[config.mk]
export PLATFORM = ihp-sg13g2
export DESIGN_NAME = st_pkt_source
export DESIGN_NICKNAME = d
export VERILOG_FILES = /design/src/rtl/st_pkt_source_pkg.sv /design/src/rtl/st_pkt_pattern_gen.sv /design/src/rtl/st_pkt_source.sv
export SDC_FILE = /design/constraint.sdc
export NUM_CORES = 1
export LEC_CHECK = 0
export BUFFER_PORTS_ARGS = -buffer_cell sg13g2_buf_2
export CAP_MARGIN = 25
export CORE_MARGIN = 24
export CORE_UTILIZATION = 30
export CTS_BUF_LIST = sg13g2_buf_8 sg13g2_buf_16
export DETAILED_ROUTE_END_ITERATION = 10
export GPL_TIMING_DRIVEN = 1
export SLEW_MARGIN = 40
export SYNTH_ARGS = -nofsm -noshare
export SYNTH_HDL_FRONTEND = slang
export SYNTH_SLANG_ARGS = --single-unit
[constraint.sdc]
create_clock -name clk -period 1.64 [get_ports clk]
set_input_delay 0.082 -clock clk [delete_from_list [all_inputs] [get_ports clk]]
set_output_delay 0.082 -clock clk [all_outputs]
set_load 0.02 [all_outputs]
[src/rtl/st_pkt_source_pkg.sv]
// st_pkt_source_pkg: shared types and constants for the packet source.
// FSM state encoding, PRBS-31 tap/width constants, zero-seed substitute,
// and the LFSR step function.
package st_pkt_source_pkg;

  typedef enum logic [1:0] {
    ST_IDLE = 2'd0,
    ST_RUN  = 2'd1,
    ST_GAP  = 2'd2,
    ST_DONE = 2'd3
  } state_e;

  // PRBS-31, polynomial x^31 + x^28 + 1, Fibonacci form.
  localparam int PRBS_W      = 31;
  localparam int PRBS_TAP_HI = 30;  // x^31 term, bit index
  localparam int PRBS_TAP_LO = 27;  // x^28 term, bit index

  // An all-zero LFSR would lock up, so a zero seed is replaced by this.
  localparam logic [PRBS_W-1:0] PRBS_ZERO_SEED = 31'd1;

  // One LFSR step: shift left, feed back the XOR of the two taps.
  function automatic logic [PRBS_W-1:0] prbs31_next(input logic [PRBS_W-1:0] s);
    return {s[PRBS_W-2:0], s[PRBS_TAP_HI] ^ s[PRBS_TAP_LO]};
  endfunction

endpackage

[src/rtl/st_pkt_pattern_gen.sv]
// st_pkt_pattern_gen: data-word register for the packet source.
// Holds both the incrementing counter and the PRBS-31 LFSR; 'sel' picks
// which one drives 'word'. 'load' reseeds, 'advance' steps once per
// transferred beat. DATA_WIDTH must exceed the 31-bit LFSR width.
module st_pkt_pattern_gen
  import st_pkt_source_pkg::*;
#(
  parameter int DATA_WIDTH = 32
) (
  input  logic                  clk,
  input  logic                  reset_n,
  input  logic                  load,
  input  logic [DATA_WIDTH-1:0] seed,
  input  logic                  advance,
  input  logic                  sel,
  output logic [DATA_WIDTH-1:0] word
);

  logic [DATA_WIDTH-1:0] inc_q;
  logic [PRBS_W-1:0]     lfsr_q;
  logic [PRBS_W-1:0]     lfsr_seed;

  assign lfsr_seed = (seed[PRBS_W-1:0] == '0) ? PRBS_ZERO_SEED : seed[PRBS_W-1:0];

  // Seed on load, otherwise step both generators on every transfer.
  always_ff @(posedge clk or negedge reset_n) begin
    if (!reset_n) begin
      inc_q  <= '0;
      lfsr_q <= '0;
    end else if (load) begin
      inc_q  <= seed;
      lfsr_q <= lfsr_seed;
    end else if (advance) begin
      inc_q  <= inc_q + {{(DATA_WIDTH-1){1'b0}}, 1'b1};
      lfsr_q <= prbs31_next(lfsr_q);
    end
  end

  // Zero-extended LFSR state or the incrementing word.
  always_comb begin
    word = inc_q;
    if (sel) word = {{(DATA_WIDTH-PRBS_W){1'b0}}, lfsr_q};
  end

endmodule

[src/rtl/st_pkt_source.sv]
// st_pkt_source: Avalon-ST packet generator (source side).
// Emits pkt_count packets of max(pkt_len,1) beats, starting from seed,
// with IPG idle cycles between packets. Optional macro
// ST_PKT_SOURCE_PRBS_EN adds a pattern_sel input choosing PRBS-31 data.
//
// Handshake: a beat transfers on a rising clk edge where aso_valid &&
// aso_ready (readyLatency 0). Once aso_valid is high it stays high, and
// aso_data / aso_startofpacket / aso_endofpacket stay stable, until that
// beat transfers; only reset can withdraw a presented beat.
module st_pkt_source
  import st_pkt_source_pkg::*;
#(
  parameter int DATA_WIDTH = 32,
  parameter int LEN_W      = 16,
  parameter int CNT_W      = 16,
  parameter int IPG        = 0
) (
  input  logic                  clk,
  input  logic                  reset_n,
  input  logic                  start,
  input  logic                  abort,
  input  logic [LEN_W-1:0]      pkt_len,
  input  logic [CNT_W-1:0]      pkt_count,
  input  logic [DATA_WIDTH-1:0] seed,
`ifdef ST_PKT_SOURCE_PRBS_EN
  input  logic                  pattern_sel,
`endif
  output logic                  busy,
  output logic                  done,
  output logic                  aso_valid,
  output logic [DATA_WIDTH-1:0] aso_data,
  output logic                  aso_startofpacket,
  output logic                  aso_endofpacket,
  input  logic                  aso_ready
);

  localparam int GAP_W = (IPG > 1) ? $clog2(IPG) : 1;
  localparam logic [GAP_W-1:0] GAP_LAST = GAP_W'((IPG > 0) ? IPG - 1 : 0);

  state_e           state_q, state_d;
  logic [LEN_W-1:0] len_eff_q, len_eff_d;
  logic [CNT_W-1:0] cnt_q, cnt_d;
  logic [LEN_W-1:0] beat_q, beat_d;
  logic [CNT_W-1:0] pkt_q, pkt_d;
  logic [GAP_W-1:0] gap_q, gap_d;
  logic             abort_q, abort_d;
  logic             load;
  logic             pat_sel;
  logic             is_eop;
  logic             is_last;
  logic             abort_now;

  // abort is a request: once seen during a run it is held until the run ends.
  assign abort_now = abort_q | abort;
  assign is_eop    = (beat_q == len_eff_q - LEN_W'(1));
  assign is_last   = (pkt_q == cnt_q - CNT_W'(1));

  // State and run-control registers.
  always_ff @(posedge clk or negedge reset_n) begin
    if (!reset_n) begin
      state_q   <= ST_IDLE;
      len_eff_q <= '0;
      cnt_q     <= '0;
      beat_q    <= '0;
      pkt_q     <= '0;
      gap_q     <= '0;
      abort_q   <= 1'b0;
    end else begin
      state_q   <= state_d;
      len_eff_q <= len_eff_d;
      cnt_q     <= cnt_d;
      beat_q    <= beat_d;
      pkt_q     <= pkt_d;
      gap_q     <= gap_d;
      abort_q   <= abort_d;
    end
  end

  // Next-state, counter and latch logic.
  always_comb begin
    state_d   = state_q;
    len_eff_d = len_eff_q;
    cnt_d     = cnt_q;
    beat_d    = beat_q;
    pkt_d     = pkt_q;
    gap_d     = gap_q;
    abort_d   = abort_q;
    load      = 1'b0;
    case (state_q)
      ST_IDLE: begin
        abort_d = 1'b0;
        if (start) begin
          len_eff_d = (pkt_len == '0) ? LEN_W'(1) : pkt_len;
          cnt_d     = pkt_count;
          beat_d    = '0;
          pkt_d     = '0;
          gap_d     = '0;
          abort_d   = abort;
          load      = 1'b1;
          state_d   = (pkt_count == '0) ? ST_DONE : ST_RUN;
        end
      end
      ST_RUN: begin
        abort_d = abort_now;
        if (aso_ready) begin
          if (is_eop) begin
            beat_d = '0;
            if (is_last || abort_now) begin
              state_d = ST_DONE;
            end else begin
              pkt_d   = pkt_q + CNT_W'(1);
              gap_d   = '0;
              state_d = (IPG > 0) ? ST_GAP : ST_RUN;
            end
          end else begin
            beat_d = beat_q + LEN_W'(1);
          end
        end
      end
      ST_GAP: begin
        abort_d = abort_now;
        if (abort_now) begin
          state_d = ST_DONE;
        end else if (gap_q == GAP_LAST) begin
          state_d = ST_RUN;
        end else begin
          gap_d = gap_q + GAP_W'(1);
        end
      end
      ST_DONE: begin
        abort_d = 1'b0;
        state_d = ST_IDLE;
      end
      default: state_d = ST_IDLE;
    endcase
  end

`ifdef ST_PKT_SOURCE_PRBS_EN
  logic sel_q;
  // Pattern choice is captured with the other run parameters.
  always_ff @(posedge clk or negedge reset_n) begin
    if (!reset_n)                          sel_q <= 1'b0;
    else if (state_q == ST_IDLE && start)  sel_q <= pattern_sel;
  end
  assign pat_sel = sel_q;
`else
  assign pat_sel = 1'b0;
`endif

  assign aso_valid         = (state_q == ST_RUN);
  assign aso_startofpacket = aso_valid && (beat_q == '0);
  assign aso_endofpacket   = aso_valid && is_eop;
  assign busy              = (state_q != ST_IDLE);
  assign done              = (state_q == ST_DONE);

  st_pkt_pattern_gen #(
    .DATA_WIDTH(DATA_WIDTH)
  ) u_pattern (
    .clk    (clk),
    .reset_n(reset_n),
    .load   (load),
    .seed   (seed),
    .advance(aso_valid && aso_ready),
    .sel    (pat_sel),
    .word   (aso_data)
  );

endmodule

==> results of run 1 <==
area by class of cell:
type | instances | area, um2 | area share (%)
Inverter | 19 | 103 | 0.679
Timing Repair Buffer | 348 | 3530 | 23.2
Multi-Input combinational cell | 532 | 5910 | 38.8
Sequential cell | 99 | 4870 | 32.0
Clock buffer | 17 | 749 | 4.92
Clock inverter | 13 | 70.8 | 0.464
flip-flops by register name, indices dropped and copies added, names as in the netlist:
name and count:
u_pattern.inc_q 32, beat_q 16, cnt_q 16, len_eff_q 16, pkt_q 16, state_q 2
abort_q 1
metal layers:
metal   GRT usage, %  vias up
Metal5             0        -
Metal4        0.0593        0
Metal3          9.39      107
Metal2          14.8     2701
Metal1             -     3161
cells in the mapped netlist, types with 4 or more instances:
cell      number
and3_1         6
buf_8          5
buf_2          7
a21oi_1        6
and2_1        23
buf_4          6
nand4_1       29
xnor2_1       33
a221oi_1       5
mux2_1        42
nor4_2         7
buf_1         36
o21ai_1       53
xor2_1        42
nor4_1        20
nor3_1        21
nor2b_1       16
nor2_1        52
and4_1        15
dfrbpq_1      99
nor3_2         4
nand2_1       73
nand3b_1      13
inv_1         19
nand3_1       43
nand2b_1      12
a21o_1         7
logic make-up (layout without fill, tap and decap cells):
logic type / after synthesis / in the layout / share of synthesized area, %
DFF: 99 / 99 / 42.7
buffers and inverters: 74 / 397 / 5.98
AOI/OAI and AO/OA: 76 / 76 / 6.68
and+or+nand+nor: 339 / 339 / 28.3
xor gates and xnor gates: 75 / 75 / 9.59
muxes: 42 / 42 / 6.71
critical path, stage by stage, from the launching register on:
cell      delay (ns)
dfrbpq_1        0.18
nor4_2          0.15
buf_2           0.15
nand2_2         0.08
nor4_2          0.14
buf_1           0.11
buf_1           0.07
buf_1           0.06
buf_1           0.07
buf_1           0.07
buf_1           0.06
buf_1           0.06
mux2_1          0.09
and4_1          0.15
nand3_1         0.10
mux2_1          0.15
what timing repair did:
| item | CTS | global route |
|---|---|---|
| setup endpoints to repair | 22 | 46 |
| gates resized for setup | 20 | 38 |
| pin swaps | 26 | 35 |
| hold buffers | 67 | 0 |
| setup buffers | 34 | 14 |
| endpoints found under the hold margin | 66 | 0 |
stage by stage:
step / instance area [um2] / total power [uW] / TNS, ns / util [%]
CTS: 15000 / 10600 / -0.936 / 40.8
detailed placement: 12800 / 8150 / -0.852 / 34.8
floorplan: 11400 / 7070 / -0.0401 / -
global placement: 12800 / 8100 / -0.378 / 34.8
finish: 15200 / 10700 / -2.69 / 41.5
global route: 15200 / 11200 / -6.59 / 41.5
worst min-delay path by stage:
stage,cells after the start,to,from
4_1_cts,1,beat_q[2]$_DFFE_PN0P_,reset_n
5_1_grt,4,state_q[1]$_DFFE_PN0P_,aso_ready
2_1_floorplan,0,abort_q$_DFF_PN0_,reset_n
3_3_place_gp,3,u_pattern.inc_q[21]$_DFFE_PN0P_,seed[21]
3_5_place_dp,3,u_pattern.inc_q[12]$_DFFE_PN0P_,seed[12]
6_report,1,beat_q[2]$_DFFE_PN0P_,reset_n
where the power goes:
group          switching [uW]  internal (uW)
Sequential                469           4440
Clock                     757           1480
Combinational            1800           1710
==> run summary, run 1 <==
Share of layout cells above drive strength 1 = 19.8%
CTS max path bufs = 2
Initial Utilization = 30.9%
Final Max Slew Viols = 0
Total global routing overflow = 0
Nature of the critical path endpoint = register
Fmax = 0.556 GHz
Syn_area_per_cell = 16.1 um2
Finished Layout Cells = 1,028
Area added between synthesis and finish = 34.2%
Top layer in use = Metal4
Post-synth top area share = 42.7%
DRT Metal2 WL = 14.1 mm
Die X = 243 um
Fill count = 2,243
Clock latency on the worst-skew pair = 0.30 ns
Metal4 WL = 626 um
CP arrival = 1.98 ns
Worst slew margin = 89.3%
Clk root buf = buf_8
Lkg Pwr = 1.45 uW
Die area = 0.0588 mm2
Reg-to-Reg End = pkt_q[3]$_DFFE_PN0P_
First-pass GRT wire length = 40.3 mm
Pwr dens = 700 mW/mm2
Worst VDD drop = 15.1 mV
# diodes = 0
Initial DRC count = 317
Syn_nets = 774
GR Util All Layers = 5.93%
YS warnings = 1
IO Count = 106
Final Hold Fails = 0
Post-placement setup slack = -0.0915 ns
R2R depth = 15
Reg-to-reg startpoint = len_eff_q[1]$_DFFE_PN0P_
Drc violations = 0
Final ANT Viol Nets = 0
Number of tapcells = 0
Status = finished, violations left
Setup ws final = -0.159 ns
Yosys cell types = 33
Critical Path Source = len_eff_q[1]$_DFFE_PN0P_
CTS tree = done
Hold crit path type = primary input to async pin
Synthesized area = 0.0113 mm2
Port Buffers = 105
Detailed-router iteration count before antenna repair = 5
Vias = 5,969
Fin crit share = 110%
MaxCap Viol Count = 0
Setup repair after global routing missed its margin = yes
Total CTS buffers = 17
Synth top area cells = dfrbpq_1 (43%), mux2_1 (6.7%), xor2_1 (5.4%)
Wirelength, routed = 26.1 mm
Vias in the first global route = 6,104
CP startpoint kind = register
Routed wl Metal3 = 11.4 mm
Initial antenna violation count = 0
Final GP Congestion = 0.533
Most frequent cells in the layout = buf_1 (144), buf_2 (124), dfrbpq_1 (87)
CTS sink cnt = 99
Most common cell after layout, fill and taps aside = buf_1
Crit path to = pkt_q[3]$_DFFE_PN0P_
Yosys reg bits = 99
Die Ht = 243 um
Sequential element share of the synthesized area = 42.7%
Setup CP Type = register to register
Final min period = 1.80 ns
Dominant cell type by area after synthesis = dfrbpq_1
Final #Nets = 1,086
Worst slew pin tran = 0.267 ns
Hold Slack = 0.0636 ns
FF-to-FF setup slack = -0.16 ns
Clock slew at reported path FFs = 0.03 ns
Max-fanout violation count = 1
Wire per inst = 25.4 um
Dominant synthesized flop cell = dfrbpq_1
Failing checks = max-fanout violations, negative setup slack
Post-synthesis cell count = 705
Largest net degree at the start of global routing = 17
Via-per-instance ratio = 5.81
Placed cell count = 890
Final HPWL DP = 19.9 mm
Final setup skew = 0.00512 ns
Final Setup Violations = 34
Worst EP required = 1.82 ns
Critical Path Fanout Max = 5
CTS HTree Levels = 4
Rows = 50
Core ar. = 0.0367 mm2
No activity file was read; power rests on OpenSTA's default activity.
==> run 2: changes to the inputs <==
Settings changed: RECOVER_POWER set to 25.
==> run 2 against run 1 <==
Largest cell class unchanged. Total power about the same. Count of clock-buffer cells in the layout stayed put. Critical path depth unchanged. Maximum frequency barely moved. Clock power about the same. Core utilization barely moved. The run still ends with max-fanout violations, negative setup slack unresolved. Sequential cell count stayed put. Sequential share of layout area about the same. Setup slack is essentially flat.
==> run summary, run 2 (synthesized netlist as in run 1, its figures left out) <==
Final Hold Fails = 0
Total CTS buffers = 17
Seq. cell area = 0.00487 mm2
# diodes = 0
Final #Nets = 1,086
Share of layout cells above drive strength 1 = 19.7%
DRT Metal2 WL = 14.1 mm
Failing checks = max-fanout violations, negative setup slack
Worst EP required = 1.82 ns
Final Setup Violations = 34
Area added between synthesis and finish = 34.2%
Setup repair after global routing missed its margin = yes
Hold Slack = 0.0680 ns
Via-per-instance ratio = 5.81
Critical Path Fanout Max = 5
Max FFs per register = 32
Fin crit share = 110%
Final HPWL DP = 19.9 mm
Max-fanout violation count = 1
Final ANT Viol Nets = 0
Routing usage on Metal2 = 14.8%
CTS max path bufs = 2
CTS HTree Levels = 4
Total global routing overflow = 0
Hold crit path type = primary input to register
Metal4 GRT Util = 0.0593%
Fill count = 2,242
Largest net degree at the start of global routing = 17
Setup_tns = -2.69 ns
Metal3 Use GR = 9.39%
CTS tree = done
Drc violations = 0
Worst VDD drop = 15.1 mV
Core ar. = 0.0367 mm2
Lkg Pwr = 1.45 uW
Clk root buf = buf_8
Fmax = 0.556 GHz
MaxCap Viol Count = 0
Rows = 50
GR Util All Layers = 5.93%
Status = finished, violations left
Worst slew margin = 89.3%
Setup CP Type = register to register
Most common cell after layout, fill and taps aside = buf_1
GRT busiest layer = Metal2
Metal4 WL = 606 um
Clock latency on the worst-skew pair = 0.30 ns
Worst slew pin tran = 0.267 ns
Final GP Congestion = 0.533
Initial Utilization = 30.9%
Biggest register = u_pattern.inc_q
Routed wl Metal3 = 11.3 mm
Wirelength, routed = 26.1 mm
Final setup skew = 0.00512 ns
Vias = 5,976
Number of tapcells = 0
Multi-input logic area = 0.00591 mm2
Port Buffers = 105
Detailed-router iteration count before antenna repair = 4
Most frequent cells in the layout = buf_1 (145), buf_2 (123), dfrbpq_1 (87)
Setup ws final = -0.159 ns
CTS sink cnt = 99
Initial DRC count = 317
Nature of the critical path endpoint = register
Pwr dens = 700 mW/mm2
CP arrival = 1.98 ns
Wire per inst = 25.4 um
Die area = 0.0588 mm2
Clock slew at reported path FFs = 0.03 ns
Die X = 243 um
IO Count = 106
Vias in the first global route = 6,104
CP startpoint kind = register
Final Max Slew Viols = 0
Die Ht = 243 um
Initial antenna violation count = 0
First-pass GRT wire length = 40.3 mm
Final min period = 1.80 ns
FF-to-FF setup slack = -0.16 ns
[run 2: path summary, 6_finish.rpt]
path / startpoint / to / cells after the start
max in group asynchronous: reset_n / u_pattern.inc_q[29]$_DFFE_PN0P_ / 3
worst max-delay path: len_eff_q[1]$_DFFE_PN0P_ / pkt_q[3]$_DFFE_PN0P_ / 15
worst min-delay path: aso_ready / state_q[1]$_DFFE_PN0P_ / 4
min in group asynchronous: reset_n / beat_q[2]$_DFFE_PN0P_ / 1
worst min register to register: len_eff_q[15]$_DFFE_PN0P_ / len_eff_q[15]$_DFFE_PN0P_ / 1
worst max register to register: len_eff_q[1]$_DFFE_PN0P_ / pkt_q[3]$_DFFE_PN0P_ / 15
[run 2: per-layer routing]
layer	share of wire (%)	vias to the layer above
Metal1	-	3160
Metal2	54	2707
Metal3	43	109
Metal4	2.3	0
Metal5	0	-
[run 2: worst max-delay path, cell delays in order, from the launching register on]
cell      delay [ns]
dfrbpq_1        0.18
nor4_2          0.15
buf_2           0.15
nand2_2         0.08
nor4_2          0.14
buf_1           0.11
buf_1           0.07
buf_1           0.06
buf_1           0.07
buf_1           0.07
buf_1           0.06
buf_1           0.06
mux2_1          0.09
and4_1          0.15
nand3_1         0.10
mux2_1          0.15
[run 2: final cells by class]
class / instances / share of cell area (%)
Multi-Input combinational cell: 532 / 38.8
Sequential cell: 99 / 32.0
Timing Repair Buffer: 348 / 23.2
Clock buffer: 17 / 4.92
Inverter: 19 / 0.679
Clock inverter: 13 / 0.465
[run 2: repair_timing]
| action | in CTS | in global routing |
|---|---|---|
| endpoints found under the hold margin | 66 | 0 |
| endpoints found under the setup margin | 22 | 46 |
| gates cloned | 0 | 0 |
| pin swaps | 26 | 35 |
| hold buffers | 67 | 0 |
| gates resized for setup | 20 | 38 |
| setup buffers | 34 | 14 |
[run 2: report_power, final]
group / switching, uW / internal [uW] / total [uW]
Combinational: 1800 / 1710 / 3510
Sequential: 469 / 4440 / 4910
Clock: 757 / 1480 / 2240
[run 2: through the flow]
stage | worst slack [ns] | power [uW] | std cells | util [%] | area [um2]
2_1_floorplan | -0.0401 | 7070 | 705 | - | 11400
3_3_place_gp | -0.0490 | 8100 | 890 | 34.8 | 12800
3_5_place_dp | -0.0915 | 8150 | 890 | 34.8 | 12800
4_1_cts | -0.166 | 10600 | 1016 | 40.8 | 15000
5_1_grt | -0.285 | 11200 | 1028 | 41.5 | 15200
6_report | -0.159 | 10700 | 1028 | 41.5 | 15200
==> run 3: changes to the inputs <==
Settings changed: PLACE_DENSITY_LB_ADDON set to 0.05.
==> run 3 against run 2 <==
The flow still finishes with violations (max-fanout violations, negative setup slack). Sequential cell count unchanged. Clock skew is 0.0018 ns lower. Total power up 1.2%. Critical endpoint is now aso_endofpacket. Largest cell class unchanged. Highest routed layer unchanged.
==> run summary, run 3 (synthesized netlist as in run 1, its figures left out) <==
Status = finished, violations left
Failing checks = max-fanout violations, negative setup slack
Worst slew margin = 89.4%
Total CTS buffers = 17
Detailed-router iteration count before antenna repair = 4
Final #Nets = 1,093
Hold path cells = 4
Fmax = 0.582 GHz
CTS HTree Levels = 4
Vias in the first global route = 6,336
Setup_tns = -0.492 ns
Max FFs per register = 32
# diodes = 0
Die X = 243 um
Worst slew pin tran = 0.267 ns
Final HPWL DP = 21.3 mm
Die Ht = 243 um
Fin crit share = 105%
CP arrival = 1.64 ns
Final Max Slew Viols = 0
Worst Hold Path EP = u_pattern.inc_q[1]$_DFFE_PN0P_
CTS sink cnt = 99
Bufs and invs on worst path = 3
Most common cell after layout, fill and taps aside = buf_1
Final ANT Viol Nets = 0
Wire per inst = 26.0 um
Total global routing overflow = 0
Setup repair after global routing missed its margin = yes
Hold crit path type = primary input to register
Wirelength, routed = 26.9 mm
Area added between synthesis and finish = 35.7%
Worst VDD drop = 16.5 mV
Crit-path slowest cell = dfrbpq_1
Largest net degree at the start of global routing = 17
CP Cell Sequence = nor4_2 > buf_8 > nand4_1 > a21o_1 > nand3_1 > buf_1 > and4_1 > and2_1 > and2_2 > buf_8
Final Setup Violations = 14
Hold_sp = aso_ready
Biggest register = u_pattern.inc_q
CP Depth = 10
First-pass GRT wire length = 42.4 mm
CTS max path bufs = 2
Drc violations = 0
Number of tapcells = 0
CTS tree = done
MaxCap Viol Count = 0
Final min period = 1.72 ns
Initial Utilization = 30.9%
Share of layout cells above drive strength 1 = 19.4%
Worst EP required = 1.56 ns
Clk root buf = buf_8
Pwr dens = 701 mW/mm2
Reg-to-Reg End = pkt_q[3]$_DFFE_PN0P_
Final Hold Fails = 0
CP startpoint kind = register
Nature of the critical path endpoint = primary output
Final setup skew = 0.00328 ns
Most frequent cells in the layout = buf_1 (154), buf_2 (120), dfrbpq_1 (89)
Setup ws final = -0.0781 ns
Max incr delay on CP = 0.18 ns
Port Buffers = 105
Clock latency on the worst-skew pair = 0.30 ns
Final Util = 41.9%
GR Util All Layers = 6.22%
CP top delay family = simple AND/OR/NAND/NOR gates
Max-fanout violation count = 1
Lkg Pwr = 1.43 uW
R2R depth = 13
Initial antenna violation count = 0
FF-to-FF setup slack = -0.05 ns
IO Count = 106
Via-per-instance ratio = 5.70
Final GP Congestion = 0.543
Initial DRC count = 219
Critical Path Fanout Max = 8
Final total power = 10,800 uW
Reg-to-reg startpoint = len_eff_q[5]$_DFFE_PN0P_
Core ar. = 0.0367 mm2
Setup CP Type = register to primary output
Vias = 5,895
Die area = 0.0588 mm2
Rows = 50
Clock slew at reported path FFs = 0.03 ns
Crit-path most repeated cell = buf_8
-- run 3: final cells by class --
type                       count  area, um2
fill                        2292      21300
multi-input combinational    532       5930
clock buffer                  17        749
timing repair buffer         355       3680
clock inverter                13       70.8
sequential                    99       4870
inverter                      19        103
-- run 3: where the power goes --
group	total, uW	switching [uW]	internal [uW]
sequential	4900	467	4430
combinational	3630	1810	1820
clock	2250	769	1480
total	10800	3050	7740
-- run 3: tightest hold or removal path, cell delays in order --
cell     delay [ns]
buf_2          0.07
nand3_1        0.05
xor2_1         0.08
o21ai_1        0.06
-- run 3: per-stage QoR --
stage | hold slack [ns] | instance area, um2 | instances | worst slack (ns)
2_1_floorplan | 0.178 | 11400 | 705 | -0.0401
3_3_place_gp | 0.244 | 13000 | 914 | -0.0971
3_5_place_dp | 0.246 | 13000 | 914 | -0.112
4_1_cts | 0.0602 | 15200 | 1029 | -0.114
5_1_grt | 0.116 | 15400 | 1035 | -0.207
6_report | 0.0856 | 15400 | 1035 | -0.0781
-- run 3: repair_timing --
action | in CTS | in global routing
setup endpoints to repair | 32 | 43
pin swaps | 42 | 24
hold endpoints to repair | 66 | 0
resized for setup | 37 | 18
setup buffers | 18 | 7
hold buffers | 67 | 0
-- run 3: worst max-delay path by stage --
stage                                   startpoint                     to
after floorplan               cnt_q[1]$_DFFE_PN0P_  pkt_q[15]$_DFFE_PN0P_
after global placement        cnt_q[3]$_DFFE_PN0P_   pkt_q[3]$_DFFE_PN0P_
after detailed placement      cnt_q[3]$_DFFE_PN0P_   pkt_q[3]$_DFFE_PN0P_
after CTS                 len_eff_q[6]$_DFFE_PN0P_        aso_endofpacket
after global routing      len_eff_q[5]$_DFFE_PN0P_        aso_endofpacket
final                     len_eff_q[1]$_DFFE_PN0P_        aso_endofpacket
-- run 3: routing by layer --
metal	wire (um)	up-vias	track usage [%]
Metal2	14900	2652	15.5
Metal5	0	-	0
Metal1	-	3172	-
Metal4	360	0	0.0445
Metal3	11700	71	9.90
